$ cat src/rtl/key_encoder8_3.sv
// rtl/key_encoder8_3.sv - synchronise, debounce and priority-encode 8 active-low keys into a 3-bit code
module key_encoder8_3 #(
    parameter int DEBOUNCE_CYC = 1000000
) (
    input  logic       clk,
    input  logic       rst,
    input  logic [7:0] btn_n,
    output logic [2:0] code,
    output logic       valid,
    output logic       pressed,
    output logic       multi
);

    localparam int CNT_W = $clog2(DEBOUNCE_CYC);
    localparam logic [CNT_W-1:0] CNT_MAX = CNT_W'(DEBOUNCE_CYC - 1);

    typedef enum logic {
        IDLE,
        HELD
    } state_t;

    logic [7:0]       s1_q, s2_q, last_q, stable_q;
    logic [CNT_W-1:0] cnt_q;
    state_t           state_q, state_d;
    logic [2:0]       code_q, code_d;
    logic             valid_q, valid_d;
    logic             pressed_q, pressed_d;
    logic             multi_q, multi_d;

    logic [7:0]       act;
    logic [2:0]       prio;
    logic             act_multi;

    always_ff @(posedge clk) begin
        if (rst) begin
            s1_q      <= 8'hFF;
            s2_q      <= 8'hFF;
            last_q    <= 8'hFF;
            stable_q  <= 8'hFF;
            cnt_q     <= '0;
            state_q   <= IDLE;
            code_q    <= 3'd0;
            valid_q   <= 1'b0;
            pressed_q <= 1'b0;
            multi_q   <= 1'b0;
        end else begin
            s1_q <= btn_n;
            s2_q <= s1_q;
            // Any bit moving restarts the window for the whole vector; the counter saturates.
            if (s2_q != last_q) begin
                last_q <= s2_q;
                cnt_q  <= '0;
            end else if (cnt_q == CNT_MAX) begin
                stable_q <= last_q;
            end else begin
                cnt_q <= cnt_q + 1'b1;
            end
            state_q   <= state_d;
            code_q    <= code_d;
            valid_q   <= valid_d;
            pressed_q <= pressed_d;
            multi_q   <= multi_d;
        end
    end

    assign act = ~stable_q;

    always_comb begin
        prio = 3'd0;
        for (int i = 7; i >= 0; i--) begin
            if (act[i]) begin
                prio = 3'(i);
            end
        end
    end

    // More than one bit set iff clearing the lowest set bit leaves something behind.
    assign act_multi = (act & (act - 8'd1)) != 8'd0;

    always_comb begin
        state_d   = state_q;
        code_d    = code_q;
        valid_d   = 1'b0;
        pressed_d = pressed_q;
        multi_d   = multi_q;
        case (state_q)
            IDLE: begin
                if (act != 8'd0) begin
                    code_d    = prio;
                    multi_d   = act_multi;
                    valid_d   = 1'b1;
                    pressed_d = 1'b1;
                    state_d   = HELD;
                end
            end
            HELD: begin
                if (act == 8'd0) begin
                    pressed_d = 1'b0;
                    state_d   = IDLE;
                end
            end
            default: begin
                state_d = IDLE;
            end
        endcase
    end

    assign code    = code_q;
    assign valid   = valid_q;
    assign pressed = pressed_q;
    assign multi   = multi_q;

endmodule
$ cat config.mk
export PLATFORM = ihp-sg13g2
export DESIGN_NAME = key_encoder8_3
export DESIGN_NICKNAME = d
export VERILOG_FILES = /design/src/rtl/key_encoder8_3.sv
export SDC_FILE = /design/constraint.sdc
export NUM_CORES = 1
export LEC_CHECK = 0
export BUFFER_PORTS_ARGS = -buffer_cell sg13g2_buf_2
export CORE_MARGIN = 20
export CORE_UTILIZATION = 45
export CTS_CLUSTER_SIZE = 4
export DETAILED_ROUTE_END_ITERATION = 8
export PLACE_DENSITY_LB_ADDON = 0.15
export SETUP_SLACK_MARGIN = 0.1
export SYNTH_ARGS = -nofsm -noshare
export SYNTH_HDL_FRONTEND = slang
export SYNTH_SLANG_ARGS = --single-unit
$ cat constraint.sdc
create_clock -name clk -period 1.85 [get_ports clk]
set_clock_uncertainty 0.05 [all_clocks]
set_input_delay 0.37 -clock clk [delete_from_list [all_inputs] [get_ports clk]]
set_output_delay 0.37 -clock clk [all_outputs]
set_load 0.1 [all_outputs]
Word level (Yosys, flattened, before mapping). Cells that the tools add are included.

Bits in registers: 59. Output and inout bits: 6.

Add/subtract/negate cells: 2. Eq/ne operators: 4. Multiplexer cells: 14. Bitwise logic cells: 4. Reduce and logical (&&, ||, !) cells: 8.

Operators by type and width (number): $mux 3 (8); $add 20x1->20 const B (1); $eq 20x20->1 const B (1); $reduce_bool 8->1 (2); $and 8x8->8 (1); $logic_not 8->1 (1); $ne 8x8->1 (1); $not 8->8 (1); $sub 8x1->8 const B (1); $reduce_and 2->1 (3); $mux 1 (4); $pmux 1 s2 (2); $reduce_or 2->1 (2); $ne 2x1->1 const B (1); $ne 2x2->1 const B (1); $not 1->1 (2).

Longest topological paths before layout.
Word-level depth: 9. Depth in mapped cells: 6. Mapped depth without buffers: 5.

Least setup slack after synthesis. No wires, ideal clock.

Kind: reg2reg. From: register cnt_q[1]. To: register stable_q[0]. Data arrival time: 1094 ps. Data required time: 1678 ps. Path slack: 584 ps. Stages on the path, launching flop included: 6. Clock period less this slack: 1266 ps. Path through: dfrbpq_1 and4_1 nand3_1 or3_1 nor2_2 mux2_1.

Word-level cells in the longest chain between the ends: 2.

RTL lines: from (decl) (line 23) `logic [CNT_W-1:0] cnt_q;`; from (signal assigned) (line 56) `cnt_q <= cnt_q + 1'b1;`; $eq 20x20->1 (line 53) `end else if (cnt_q == CNT_MAX) begin`; $reduce_and 2->1 (no source line); to (signal assigned) (line 54) `stable_q <= last_q;`; to (decl) (line 22) `logic [7:0] s1_q, s2_q, last_q, stable_q;`.

No other way between the ends. A chain may end at the register's enable or synchronous reset.

Worst setup path after layout.
From: register cnt_q[0]. To: register cnt_q[19].

Word-level cells in the longest chain between the ends: 1. Elaborated cells on any way between the ends: 2. Those cells by class: 1 x add/sub; 1 x eq/ne.

RTL lines (line): $add 20x1->20 or $eq 20x20->1 (tied branches) (56, 53).

Parallel ways exist; a longest one is shown, timed or not.

==> impl_metrics.toml <==
[run_status]
outcome = "complete, but fails checks"
violations = "fanout limit"

[route]
first_iter_violations = 68
dr.pass1.iters = 4
via_count = 1687
ant_nets = 0
drc = 0
viasPerCell = 4.876
detail_route.wl_per_cell_um = 16.50
wirelength_um = 5708

[finish]
synthToLayoutAreaGrowth_pct = 20.65
fin_cells = 346
fillers = 555
final_area_mm2 = 0.005788
final_layout_size_suffix_gt1_share_pct = 10.69
final_nets = 353
antenna_cells = 0
most-common-layout-cells = "59 x dfrbpq_1, 59 x tiehi, 42 x or2_1"

[die]
core_area_mm2 = 0.01010
dieHeight_um = 143.3
num_tap_cells = 0
die_area_mm2 = 0.02052
start_util_pct = 47.52
fp.dieW_um = 143.3
placementRows = 26
ios = 16

[pwr]
p_leak_nw = 295.3
report.power.total_mw = 2.745
irDropWorstVdd_v = 0.002844
p_per_area_mw_per_mm2 = 474.3

[setup_path]
r2r_cells = 5
cp_common_cell = "nand4_1"
cp.arrival_ns = 1.61
cp_slowest_cell = "nor4_2"
critPathCapture = "cnt_q[19]$_SDFFE_PP0N_"
start_kind = "flip-flop"
rrSetupSlack_ns = 0.40
cp_max_fo = 7
cpPeakStageDelay_ns = 0.36
worstPathRequired_ns = 2.01
cp-startpoint = "cnt_q[0]$_SDFFE_PP0N_"
r2r_end = "cnt_q[19]$_SDFFE_PP0N_"
r2r_start = "cnt_q[0]$_SDFFE_PP0N_"
worstPathCellList = "nand4_1 -> nor4_2 -> nand4_1 -> xor2_1 -> nor2_2"
endpoint_kind = "flip-flop"
critPathKind = "reg2reg"

[clocking]
insertion_delay_ns = 0.33
cts_setup_buffers = 0
clk_pin_slew_ns = 0.03
tritoncts = "done"
postCtsHoldBufs = 0
htree_levels = 4
cts_buffer_depth = 2
cts_buffers = 17
root_buffer = "buf_4"
cts_num_sinks = 59
cts_resized = 0

[placed_design]
port_buffers = 15
placed_cell_area_mm2 = 0.005369
place.gp.congestion = 0.4774
dp_slack_ns = 0.4373
hpwl_um = 4128
placed_cells = 324

[synthesis]
avgSynthCellArea_um2 = 19.27
ys_types = 28
ys_warn_count = 1
yosysSeqAreaShare_pct = 60.25
synth_area_mm2 = 0.004797
syn_inst = 249
ys_ff_latch = 59

[run]
cap_violations = 0

[timing]
tns_ns = 0
fanout_violations = 1
slew_headroom_pct = 87.15
max_freq_mhz = 689.6
worstMarginPinSlew_ns = 0.3223
finalHoldViolations = 0
fin_ws_ns = 0.3999
maxSlewViolCount = 0
layout_min_cycle_time_ns = 1.450
rsz0062_at_grt = "false"
final-setup-viol-count = 0
finalCritPeriodShare_pct = 78.39

[global_routing]
grt_pass1_wl_um = 9684
grt_max_degree = 17
antenna_found_initial = 0
overflow = 0
grt_use_total_pct = 4.392
grt_pass1_vias = 1785

[worst_hold_path]
min_path_type = "in2reg"
[flip-flops by register name (all words and copies together), names as in the netlist]
name,cells
cnt_q,20
last_q,8
s1_q,8
s2_q,8
stable_q,8
code,3
multi,1
pressed,1
state_q,1
valid,1
[metrics by stage]
step | utilization (%) | hold slack, ns
finish | 57.33 | 0.1579
global route | 57.33 | 0.1284
CTS | 57.33 | 0.1440
detailed placement | 53.18 | 0.2186
global placement | 53.18 | 0.2178
floorplan | - | 0.2165
[power by group]
| group | switching, mW | total, mW | internal (mW) |
|---|---|---|---|
| logic | 0.0350 | 0.0574 | 0.0224 |
| clock network | 0.353 | 1.01 | 0.657 |
| registers | 0.00675 | 1.68 | 1.67 |
[cells by family (layout without fill, tap and decap cells)]
kind of cell    count (synthesis)  in the layout  synth area share, %
mux                             8              8                3.026
flops                          59             59                60.25
buf+inv                        11             50                1.513
other cells                     1             59               0.1513
compound gates                 20             20                3.856
xor+xnor                       23             23                6.959
simple gates                  127            127                24.24
[worst min path at each step]
| stage | start | to | slack [ns] | cells after the start |
|---|---|---|---|---|
| 4_1_cts | btn_n[7] | s1_q[7]$_SDFF_PP1_ | 0.14 | 2 |
| 3_3_place_gp | s1_q[7]$_SDFF_PP1_ | s2_q[7]$_SDFF_PP1_ | 0.22 | 1 |
| 5_1_grt | btn_n[1] | s1_q[1]$_SDFF_PP1_ | 0.13 | 2 |
| 2_1_floorplan | s1_q[0]$_SDFF_PP1_ | s2_q[0]$_SDFF_PP1_ | 0.22 | 1 |
| 3_5_place_dp | s1_q[5]$_SDFF_PP1_ | s2_q[5]$_SDFF_PP1_ | 0.22 | 1 |
| 6_report | btn_n[2] | s1_q[2]$_SDFF_PP1_ | 0.16 | 2 |
[cell type report]
class,instances,area (µm²),share of cell area [%]
multi-input cells,178,1827,31.57
inverters,4,21.77,0.3762
flip-flops and latches,59,2890,49.94
clock inverters,5,27.22,0.4702
tie cells,59,428.2,7.398
repair buffers,24,201.4,3.480
clock buffers,17,391.9,6.771
[critical path, delay by kind of cell (launching register included)]
| kind | cells | cell delay, ns |
|---|---|---|
| xor gates and xnor gates | 1 | 0.14 |
| DFF | 1 | 0.23 |
| and+or+nand+nor | 4 | 0.91 |
[cell usage after synthesis, drive strengths merged]
cell type / n / share of area, %
and2: 5 / 0.95
and3: 3 / 0.79
nand2: 13 / 2.0
nand4: 7 / 1.6
xor2: 17 / 5.1
o21ai: 9 / 1.7
or3: 3 / 0.83
nand2b: 1 / 0.19
tiehi: 1 / 0.15
or2: 42 / 7.9
inv: 4 / 0.45
and4: 1 / 0.30
dfrbpq: 59 / 60
a22oi: 2 / 0.45
nor2: 28 / 4.4
nand3: 7 / 1.3
nand3b: 3 / 0.79
nor2b: 3 / 0.57
xnor2: 6 / 1.8
nor4: 4 / 1.1
a21oi: 9 / 1.7
mux2: 8 / 3.0
nor3: 7 / 1.5
buf: 7 / 1.1
[layer usage]
| metal | share of wire, % | up-vias | wire [µm] | global-route usage (%) |
|---|---|---|---|---|
| Metal5 | 0 | - | 0 | 0 |
| Metal4 | 0.77 | 0 | 44 | 0 |
| Metal3 | 43 | 10 | 2481 | 7.115 |
| Metal2 | 56 | 668 | 3181 | 10.88 |
| Metal1 | - | 1009 | - | - |
(Power assumes the default switching activity.)
